<file path="src/rtl/systolic_pkg.sv">
// Shared definitions for the PE systolic array edge logic.
// Holds the skew feeder FSM encoding, the lane width shared with the PE,
// and the helper that sizes the feeder's tile counter.
package systolic_pkg;

  typedef enum logic [1:0] {
    IDLE   = 2'd0,
    STREAM = 2'd1,
    FLUSH  = 2'd2
  } feeder_state_t;

  // PE operand width; the feeder's default lane width follows it.
  localparam int PE_IN_LEN       = 8;
  localparam int FEEDER_MAX_TILE = 16;

  // Tile counter must be able to hold MAX_TILE itself (saturation value).
  function automatic int tile_cnt_w(input int max_tile);
    return $clog2(max_tile + 1);
  endfunction

endpackage

</file>
<file path="src/rtl/skew_lane_delay.sv">
// One lane of the skew feeder: a DEPTH-stage data+valid shift chain.
// The whole chain advances together when en is high and holds otherwise,
// so a global array stall freezes every stage including the output valid.
module skew_lane_delay #(
  parameter int DEPTH  = 1,
  parameter int DATA_W = 8
) (
  input  logic              clk,
  input  logic              sys_rst_n,
  input  logic              en,
  input  logic [DATA_W-1:0] in_data,
  input  logic              in_valid,
  output logic [DATA_W-1:0] out_data,
  output logic              out_valid
);

  logic [DEPTH:1][DATA_W-1:0] dat_pipe;
  logic [DEPTH:1]             vld_pipe;

  // Stage 1 takes the head input; later stages take their predecessor.
  always_ff @(posedge clk or negedge sys_rst_n) begin
    if (!sys_rst_n) begin
      dat_pipe <= '0;
      vld_pipe <= '0;
    end else if (en) begin
      dat_pipe[1] <= in_data;
      vld_pipe[1] <= in_valid;
      for (int s = 2; s <= DEPTH; s++) begin
        dat_pipe[s] <= dat_pipe[s-1];
        vld_pipe[s] <= vld_pipe[s-1];
      end
    end
  end

  assign out_data  = dat_pipe[DEPTH];
  assign out_valid = vld_pipe[DEPTH];

endmodule

</file>
<file path="src/rtl/systolic_skew_feeder.sv">
// Upstream edge stage for the PE systolic array.
// Takes one N-lane vector per handshake and delays lane i by i extra cycles
// so the diagonal wavefront lands aligned on the edge PEs. After the last
// vector of a tile the heads are fed N-1 zero bubbles so every lane drains.
// Optional build macro SKEW_FEEDER_PERF_EN adds stall/bubble counters.
module systolic_skew_feeder
  import systolic_pkg::*;
#(
  parameter int N        = 4,
  parameter int DATA_W   = PE_IN_LEN,
  parameter int MAX_TILE = FEEDER_MAX_TILE
) (
  input  logic                clk,
  input  logic                sys_rst_n,
  input  logic                in_valid,
  output logic                in_ready,
  input  logic [N*DATA_W-1:0] in_data,
  input  logic                in_last,
  input  logic                out_ready,
  output logic                pe_en,
  output logic [N*DATA_W-1:0] out_data,
  output logic [N-1:0]        out_valid,
  output logic                tile_done,
  output logic                tile_overflow
`ifdef SKEW_FEEDER_PERF_EN
  ,
  input  logic                perf_clr,
  output logic [31:0]         stall_cnt,
  output logic [31:0]         bubble_cnt
`endif
);

  localparam int TW = tile_cnt_w(MAX_TILE);
  localparam int FW = $clog2(N);

  feeder_state_t            state_q, state_d;
  logic [TW-1:0]            tile_cnt;
  logic [FW-1:0]            flush_cnt;
  logic                     adv, acc, flush_end;
  logic [N-1:0][DATA_W-1:0] head_data, lane_data;
  logic [N-1:0]             lane_valid;

  // Global advance: every chain shifts together or not at all.
  assign adv       = out_ready && (state_q != IDLE);
  // in_ready already implies adv, so this is the full acceptance condition.
  assign acc       = in_valid && in_ready;
  assign flush_end = adv && (state_q == FLUSH) && (flush_cnt == FW'(1));
  assign pe_en     = adv;

  // Next-state and ready decode; leaving IDLE needs no trigger.
  always_comb begin
    state_d  = state_q;
    in_ready = 1'b0;
    case (state_q)
      IDLE:   state_d = STREAM;
      STREAM: begin
        in_ready = out_ready;
        if (in_valid && out_ready && in_last) state_d = FLUSH;
      end
      FLUSH:  if (flush_end) state_d = STREAM;
      default: state_d = IDLE;
    endcase
  end

  // State register; reset mid-tile drops the tile.
  always_ff @(posedge clk or negedge sys_rst_n) begin
    if (!sys_rst_n) state_q <= IDLE;
    else            state_q <= state_d;
  end

  // Tile length tracking, flush countdown and the tile_done pulse.
  // tile_done is registered so it lines up with lane N-1's last valid beat.
  always_ff @(posedge clk or negedge sys_rst_n) begin
    if (!sys_rst_n) begin
      tile_cnt      <= '0;
      flush_cnt     <= '0;
      tile_overflow <= 1'b0;
      tile_done     <= 1'b0;
    end else begin
      tile_done <= flush_end;
      if (acc) begin
        if (in_last) begin
          tile_cnt  <= '0;
          flush_cnt <= FW'(N - 1);
        end else if (tile_cnt == TW'(MAX_TILE)) begin
          tile_overflow <= 1'b1;
        end else begin
          tile_cnt <= tile_cnt + TW'(1);
        end
      end else if (adv && (state_q == FLUSH) && (flush_cnt != '0)) begin
        flush_cnt <= flush_cnt - FW'(1);
      end
    end
  end

  // Lane i gets i+1 stages; non-accepted advances inject zero bubbles.
  for (genvar i = 0; i < N; i++) begin : g_lane
    assign head_data[i] = acc ? in_data[i*DATA_W +: DATA_W] : '0;

    skew_lane_delay #(
      .DEPTH  (i + 1),
      .DATA_W (DATA_W)
    ) u_lane (
      .clk       (clk),
      .sys_rst_n (sys_rst_n),
      .en        (adv),
      .in_data   (head_data[i]),
      .in_valid  (acc),
      .out_data  (lane_data[i]),
      .out_valid (lane_valid[i])
    );
  end

  assign out_data  = lane_data;
  assign out_valid = lane_valid;

`ifdef SKEW_FEEDER_PERF_EN
  // Saturating stall and bubble counters; perf_clr wins over counting.
  always_ff @(posedge clk or negedge sys_rst_n) begin
    if (!sys_rst_n) begin
      stall_cnt  <= '0;
      bubble_cnt <= '0;
    end else if (perf_clr) begin
      stall_cnt  <= '0;
      bubble_cnt <= '0;
    end else begin
      if ((state_q != IDLE) && !out_ready && (stall_cnt != '1))
        stall_cnt <= stall_cnt + 32'd1;
      if ((state_q == STREAM) && adv && !acc && (bubble_cnt != '1))
        bubble_cnt <= bubble_cnt + 32'd1;
    end
  end
`endif

endmodule

</file>
<file path="config.mk">
export PLATFORM = asap7
export DESIGN_NAME = systolic_skew_feeder
export DESIGN_NICKNAME = d
export VERILOG_FILES = /design/src/rtl/systolic_pkg.sv /design/src/rtl/skew_lane_delay.sv /design/src/rtl/systolic_skew_feeder.sv
export SDC_FILE = /design/constraint.sdc
export NUM_CORES = 1
export LEC_CHECK = 0
export ABC_AREA = 1
export BUFFER_PORTS_ARGS = -buffer_cell BUFx4_ASAP7_75t_R
export CELL_PAD_IN_SITES_DETAIL_PLACEMENT = 2
export CELL_PAD_IN_SITES_GLOBAL_PLACEMENT = 2
export CORE_AREA = 1 1 13.4 13.6
export CORNER = BC
export CTS_CLUSTER_DIAMETER = 40
export DETAILED_ROUTE_END_ITERATION = 10
export DIE_AREA = 0 0 14.4 14.6
export PLACE_DENSITY_LB_ADDON = 0.1
export SLEW_MARGIN = 20
export SYNTH_ARGS = -nofsm -noshare
export SYNTH_HDL_FRONTEND = slang
export SYNTH_SLANG_ARGS = --single-unit
</file>
<file path="constraint.sdc">
# times in ps, capacitances in fF
create_clock -name clk -period 261 [get_ports clk]
set_input_delay 26.1 -clock clk [delete_from_list [all_inputs] [get_ports clk]]
set_output_delay 26.1 -clock clk [all_outputs]
set_load 1 [all_outputs]
</file>
Word level (Yosys, flattened, before mapping)
Index checks and enable logic that the tools add are counted.
- flip-flop bits (word level): 101
- output and inout bits: 40
- input bits: 37
- word-level logic and storage cells: 58
- eq/ne operators: 8
- muxes and demuxes: 13
- add/sub/neg operators: 2
- reduce and logical (&&, ||, !) cells: 15
- bitwise gates (word level): 1
- operators with widths (cell ; count):
    $mux W8 ; 4
    $mux W2 ; 5
    $mux W5 ; 2
    $ne A2 B2 Y1 const B ; 4
    $logic_and A1 B1 Y1 ; 7
    $pmux W2 S3 ; 1
    $reduce_and A2 Y1 ; 3
    $reduce_bool A2 Y1 ; 3
    $add A5 B1 Y5 const B ; 1
    $eq A5 B5 Y1 const B ; 1
    $eq A2 B1 Y1 const B ; 2
    $reduce_and A3 Y1 ; 1
    $eq A2 B2 Y1 const B ; 1
    $logic_not A2 Y1 ; 1
    $sub A2 B1 Y2 const B ; 1
    $mux W1 ; 1
    $not A1 Y1 ; 1

Logic depth before layout (Yosys ltp)
Gate-level depths: netlist of the first run.
- depth in word-level cells: 6
- mapped depth: 7
- gate-level depth less buffers: 6

Cells and area by module
Synthesis of the first run repeated with hierarchy kept, for this count alone.
- cells, all modules: 586
- area, all modules: 83.543 um^2
- by module, submodules not included (module ; area each (um^2) ; instances ; cells an instance):
    skew_lane_delay at g_lane[3].u_lane ; 28.635 ; 1 ; 188
    skew_lane_delay at g_lane[2].u_lane ; 20.922 ; 1 ; 141
    systolic_skew_feeder ; 14.361 ; 1 ; 124
    skew_lane_delay at g_lane[1].u_lane ; 13.355 ; 1 ; 94
    skew_lane_delay at g_lane[0].u_lane ; 6.269 ; 1 ; 39

Worst setup path after synthesis of the first run
Ideal clock, no wire load.
- path type: register to register
- start: register state_q[0]
- end: register tile_cnt[4]
- arrival: 143.2 ps
- required time: 246.0 ps
- setup time: 15.0 ps
- setup slack: 102.8 ps
- clock period less this slack: 158.2 ps
- path buffers: 0
- cell stages (with the launch flop): 7
- cell sequence: DFFASRHQNx1 -> INVx1 -> NAND2x1 -> NOR3x1 -> NAND2x2 -> OAI21x1 -> NOR2x1
- cells in the longest elaborated chain, start to end: 4
- RTL lines (item ; line ; RTL):
    from (decl) ; systolic_skew_feeder.sv:36 ; feeder_state_t state_q, state_d;
    from (signal assigned) ; systolic_skew_feeder.sv:68 ; else state_q <= state_d;
    $eq A2 B1 Y1 ; systolic_skew_feeder.sv:54 ; case (state_q)
    $mux W1 ; systolic_skew_feeder.sv:54 ;
    $logic_and A1 B1 Y1 ; systolic_skew_feeder.sv:46 ; assign acc = in_valid && in_ready;
    $reduce_and A2 Y1 (no line) ; n/a ;
    to (signal assigned) ; systolic_skew_feeder.sv:88 ; tile_cnt <= tile_cnt + TW'(1);
    to (decl) ; systolic_skew_feeder.sv:37 ; logic [TW-1:0] tile_cnt;
No other way between the ends.
A chain may end at the register's enable or synchronous reset.

Worst setup path after layout of the first run
- start: register state_q[0]
- end: register g_lane[1].u_lane.dat_pipe[5] (netlist name)
- cells in the longest elaborated chain, start to end: 4
- RTL lines (item ; line ; RTL):
    $eq A2 B1 Y1 ; systolic_skew_feeder.sv:54 ;
    $mux W1 ; systolic_skew_feeder.sv:54 ;
    $logic_and A1 B1 Y1 ; systolic_skew_feeder.sv:46 ;
    $mux W8 ; systolic_skew_feeder.sv:98 ; assign head_data[i] = acc ? in_data[i*DATA_W +: DATA_W] : '0;
    to (signal, indexed assignment) ; skew_lane_delay.sv:29 ; dat_pipe[s] <= dat_pipe[s-1];
    to (decl) ; skew_lane_delay.sv:17 ; logic [DEPTH:1][DATA_W-1:0] dat_pipe;
Parallel ways exist; a longest one is shown, timed or not.

==> impl_metrics.toml, run 1 <==
[outcome]
status = "finished, final reports clean"

[clock_network]
cts_buffers = 9
postCtsSetupBuffers = 0
cts_resized = 0
clkSinkCount = 95
cts_max_path_buffers = 2
clock_latency_ps = 49
ctsRootBufferMaster = "BUFx4"
postCtsHoldBufs = 33
cts.htree.levels = 3
cts_tree = "built"
clk_pin_slew_ps = 21

[global_routing]
grt_pass1_wl_um = 1940
grt.total_usage_pct = 7.15
grt_max_degree = 97
grt_overflow_total = 0
grt_pass1_vias = 4007

[sta]
maxSlewHeadroom_pct = 30.1
slew_viol_final = 0
finalClockSkew_ps = 3.13
finalHoldViolCount = 0
worstMarginPinSlew_ps = 224
period_share_pct = 89.4
fmax_mhz = 4290
rsz0062_at_grt = "no"
setup_tns_ps = 0
fin_crit_ps = 233
setup_violations = 0

[synthesis]
synth_area_leader_cell = "DFFASRHQNx1"
ys_seq_area_share_pct = 57.3
async_reset_ff_share_pct = 100
yosys_most_used_dff = "DFFASRHQNx1"
ys_ff_latch = 95
yosys-top-cells-count = "95 x DFFASRHQNx1, 78 x INVx1, 52 x NOR2x1"
yosysUniqueCellTypes = 25
synth_cells = 417
synth_top_cell_area_share_pct = 57.3
synth_most_common_cell = "DFFASRHQNx1"
avgSynthCellArea_um2 = 0.151
syn-cell-area_um2 = 62.8
yosysWarnings = 1
synth_area_leaders = "DFFASRHQNx1 57%, NOR2x1 7.2%, AO21x1 7.0%"

[route]
dr_wl_m4_um = 69
m3WireLength_um = 563
detail-route-antenna-nets = 0
drt_iter0_drc = 105
vias_per_cell = 5.83
vias = 3968
routed.top_layer = "M5"
wl_m2_um = 465
first_pass_iters = 3
routed_wl_um = 1150
wire_per_inst_um = 1.69
drc = 0

[power_and_ir_drop]
sequentialPowerShare_pct = 44.5
p_int_mw = 1.35
vdd_drop_max_mv = 5.14
p_leak_nw = 32.3
combPwrFrac_pct = 39.5
power_switching_mw = 0.710
p_sw_share_pct = 34.5
pwr_density_cell_nw_per_um2 = 26600
clockPowerShare_pct = 16.0

[worst_setup_path]
reg2reg_from = "state_q[0]"
r2r_setup_slack_ps = 28
setup.worst_path.end_class = "flop"
slowest_delay_ps = 58
r2r-end = "g_lane[1].u_lane.dat_pipe[5]"
worstSetupPathType = "reg -> reg"
path_max_fanout = 96
crit_slowest_cell = "AO32x1"
start_kind = "flop"
reg2regPathDepth = 3
crit_chain = "AO21x2 -> BUFx6f -> AO32x1"
crit_required_ps = 305
cp.arrival_ps = 278

[final_layout]
syn_to_final_growth_pct = 23.4
drive_gt1_share_pct = 24.1
final_cells = 681
diodes = 0
fin_nets = 622

[floorplanning]
initial_core_util_pct = 40.9
fp.dieArea_um2 = 210
ios = 77
design.core.area_um2 = 154
die_x_um = 14.4
num_rows = 46
die_y_um = 14.6

[placement]
place_inst = 632
port_buffers = 76
dp_hpwl_um = 777
place_congestion = 0.525

[job]
drv_cap = 0

[min_path]
hold_path_class = "in -> async"
through the flow:
| step | hold slack [ps] | setup WS [ps] | area [µm²] | power (mW) | utilization [%] |
|---|---|---|---|---|---|
| 3_5_place_dp | 40.6 | 73.6 | 73.3 | 1.74 | 47.8 |
| 2_1_floorplan | 9.20 | 103 | 66.9 | 1.59 | - |
| 6_report | 5.33 | 27.8 | 77.5 | 2.06 | 50.5 |
| 3_3_place_gp | 40.2 | 78.0 | 73.3 | 1.72 | 47.8 |
| 5_1_grt | 2.82 | 18.5 | 77.5 | 2.14 | 50.5 |
| 4_1_cts | 4.51 | 30.2 | 77.4 | 2.07 | 50.4 |
power by group through the flow:
stage | Sequential (mW) | Combinational (mW) | Clock (mW)
2_1_floorplan | 0.918 | 0.676 | 0
3_3_place_gp | 0.929 | 0.793 | 0
3_5_place_dp | 0.934 | 0.805 | 0
4_1_cts | 0.919 | 0.819 | 0.336
5_1_grt | 0.930 | 0.862 | 0.352
6_report | 0.916 | 0.814 | 0.330
worst max path at each step:
stage	from	end	slack (ps)	depth (start not counted)
final	state_q[0]	g_lane[1].u_lane.dat_pipe[5]	28	3
after global routing	state_q[0]	in_ready	19	4
after CTS	state_q[0]	in_ready	30	4
after detailed placement	state_q[0]	g_lane[1].u_lane.dat_pipe[5]	74	5
after global placement	out_ready	g_lane[3].u_lane.dat_pipe[19]	78	6
after floorplan	state_q[0]	tile_cnt[4]	103	6
final cells by class:
| type | count | area (µm²) |
|---|---|---|
| Fill cell | 1041 | 76.1 |
| Tie cell | 95 | 4.16 |
| Inverter | 80 | 3.54 |
| Sequential cell | 95 | 36.0 |
| Multi-Input combinational cell | 191 | 18.9 |
| Timing Repair Buffer | 113 | 10.6 |
| Clock buffer | 11 | 1.39 |
| Tap cell | 92 | 2.68 |
| Clock inverter | 4 | 0.321 |
logic make-up (layout without fill, tap and decap cells):
kind of cell / Yosys count / after routing / synth area share (%)
and+or+nand+nor: 91 / 91 / 13.7
other: 1 / 95 / 0.0696
DFF: 95 / 95 / 57.3
xor gates and xnor gates: 1 / 1 / 0.255
buffers and inverters: 130 / 208 / 12.6
AOI/OAI and AO/OA: 99 / 99 / 16.1
flip-flops by register name, summed over array words and instances, names as in the netlist:
signal                  cells
tile_overflow               1
g_lane.u_lane.out_data     32
g_lane.u_lane.vld_pipe      4
flush_cnt                   2
tile_done                   1
tile_cnt                    5
state_q                     2
g_lane.u_lane.dat_pipe     48
cells in the final DEF, fill, tap and decap left out:
| cell | count |
|---|---|
| BUFx6f | 1 |
| NAND3x1 | 6 |
| BUFx4 | 85 |
| TIEHIx1 | 95 |
| NAND2x2 | 1 |
| INVx3 | 4 |
| OA211x2 | 1 |
| XOR2x2 | 1 |
| NOR2x1 | 52 |
| AO21x2 | 1 |
| BUFx2 | 34 |
| BUFx12 | 2 |
| AO21x1 | 49 |
| AO32x1 | 32 |
| AOI21x1 | 8 |
| AND3x1 | 3 |
| OR2x2 | 1 |
| INVx1 | 78 |
| OAI21x1 | 8 |
| INVx2 | 1 |
| BUFx3 | 2 |
| DFFASRHQNx1 | 95 |
| NAND2x1 | 18 |
| NOR3x1 | 2 |
| AND2x2 | 7 |
| OR3x1 | 1 |
| INVx5 | 1 |
per-layer routing:
| layer | global-route usage (%) | up-vias |
|---|---|---|
| M3 | 14.0 | 155 |
| M6 | 0 | 0 |
| M5 | 3.12 | 0 |
| M1 | - | 1539 |
| M2 | 15.8 | 2212 |
| M7 | 0 | - |
| M4 | 2.26 | 62 |
critical path, delay by kind of cell, from the launching register on:
family | cells | cell delay, ps
buf+inv | 1 | 21
flops | 1 | 55
compound gates | 2 | 85
Power figures use the tool's default switching activity.
==> run 2: changes to the inputs <==
- GPL_TIMING_DRIVEN: unset -> 0
==> run 2 against run 1 <==
Effect of this change:
- first-iteration DRC count down 30%
- routed wire length up 19%
- non-clock buffer count up 49
- clock skew about the same
- maximum frequency up 0.58%
- critical path depth up 2
- combinational power up 17%
- core utilization up 3.0 points
- critical endpoint is now in_ready
- register-to-register slack better by 54 ps
==> impl_metrics.toml, run 2 (same netlist as run 1, synthesis figures left out) <==
[placement]
place_congestion = 0.539
placed_cell_area_um2 = 77.3
place_inst = 678
port_buffers = 75
dp_hpwl_um = 951
post-place-ws_ps = 81.5

[global_routing]
grt_max_degree = 96
grt_pass1_wl_um = 2200
use_m4_pct = 2.43
grt_pass1_vias = 4323
busiest_layer = "M3"
grtUsagem2_pct = 16.5
grt_overflow_total = 0
grt.total_usage_pct = 8.25
grtUsagem3_pct = 17.9

[worst_setup_path]
reg2regPathDepth = 6
startpoint = "state_q[0]"
crit_required_ps = 235
setup.worst_path.end_class = "output port"
path_max_fanout = 10
r2r_setup_slack_ps = 82
path_buf_inv = 3
slowest_delay_ps = 54
cp.arrival_ps = 206
start_kind = "flop"
reg2reg_from = "state_q[0]"
r2r-end = "tile_cnt[4]"
crit_chain = "INVx1 -> NAND2x1 -> NOR2x1 -> BUFx3 -> BUFx4"
critical_path.top_delay_family = "buffers and inverters"
crit_slowest_cell = "DFFASRHQNx1"
path_depth = 5
worstSetupPathType = "reg -> out"

[sta]
setup_violations = 0
fin_crit_ps = 232
rsz0062_at_grt = "no"
setup_tns_ps = 0
finalClockSkew_ps = 3.13
holdWs_ps = 3.89
slew_viol_final = 0
fmax_mhz = 4310
period_share_pct = 88.8
worstMarginPinSlew_ps = 70.8
maxSlewHeadroom_pct = 77.9
finalHoldViolCount = 0
worst_slack_ps = 29.1

[floorplanning]
initial_core_util_pct = 40.9
num_rows = 46
fp.dieArea_um2 = 210
die_x_um = 14.4
die_y_um = 14.6
design.core.area_um2 = 154
ios = 77

[clock_network]
ctsRootBufferMaster = "BUFx4"
cts_max_path_buffers = 2
clk_pin_slew_ps = 20
cts_buffers = 9
cts.htree.levels = 3
cts_tree = "built"
postCtsSetupBuffers = 0
clkSinkCount = 95
clock_latency_ps = 48

[route]
drt_iter0_drc = 74
routed_wl_um = 1370
detail-route-antenna-nets = 0
vias_per_cell = 5.89
first_pass_iters = 3
wire_per_inst_um = 1.87
vias = 4304
drc = 0

[job]
drv_cap = 0

[final_layout]
mostFrequentLayoutCells = "95 x DFFASRHQNx1, 95 x TIEHIx1, 84 x BUFx4, 78 x INVx1, 76 x BUFx2"
diodes = 0
nFillCells = 1082
stdcell_area_um2 = 82.1
largest-register = "g_lane.u_lane.dat_pipe"
drive_gt1_share_pct = 29.9
syn_to_final_growth_pct = 30.8
largest_reg_flops = 48
fin_nets = 671
final_cells = 731
post-route-util_pct = 53.5

[power_and_ir_drop]
p_leak_nw = 35.9
power_switching_mw = 0.751
p_sw_share_pct = 33.8
pwr_density_cell_nw_per_um2 = 27100
combPwrFrac_pct = 42.8
sequentialPowerShare_pct = 41.3
finalPower_mw = 2.22
p_int_mw = 1.47
clockPowerShare_pct = 16.0
vdd_drop_max_mv = 5.02

[min_path]
holdPathEnd = "g_lane[3].u_lane.dat_pipe[0]"
hold_depth = 2
holdCritStartpoint = "in_valid"
hold_path_class = "in -> reg"

[outcome]
status = "finished, final reports clean"
[run 2: cell count changes in the layout (fill, tap and decap cells not counted), sizes merged]
| cell | before | now |
|---|---|---|
| BUF | 124 | 177 |
| INV | 84 | 81 |
[run 2: how the worst max path moves through the flow]
stage                              to  slack, ps
after floorplan           tile_cnt[4]        103
after global placement       in_ready         87
after detailed placement     in_ready         82
after CTS                    in_ready         26
after global routing         in_ready         16
final                        in_ready         29
[run 2: final cells by class]
type,count,area (µm²),area share [%]
buffer,50,4.37,5.32
clock buffer,15,1.82,2.22
clock inverter,1,0.102,0.124
inverter,80,3.54,4.31
multi-input combinational,191,18.9,22.9
sequential,95,36.0,43.8
tap,92,2.68,3.27
tie,95,4.16,5.06
timing repair buffer,112,10.6,12.9
[run 2: routing by layer]
metal	share of wire (%)	wire length (µm)	vias to the layer above
M1	-	-	1638
M2	36	493	2436
M3	54	734	174
M4	6.2	85	56
M5	4.1	56	0
M6	0	0	0
M7	0	0	-
[run 2: power by group through the flow]
stage / Combinational [mW] / Clock [mW] / Sequential (mW)
detailed placement: 0.942 / 0 / 0.936
finish: 0.951 / 0.355 / 0.918
global route: 1.01 / 0.375 / 0.931
CTS: 0.956 / 0.359 / 0.921
global placement: 0.925 / 0 / 0.930
floorplan: 0.676 / 0 / 0.918
[run 2: what timing repair did]
action	CTS	global route
hold buffers	33	3
resized for setup	0	0
endpoints found under the hold margin	33	39
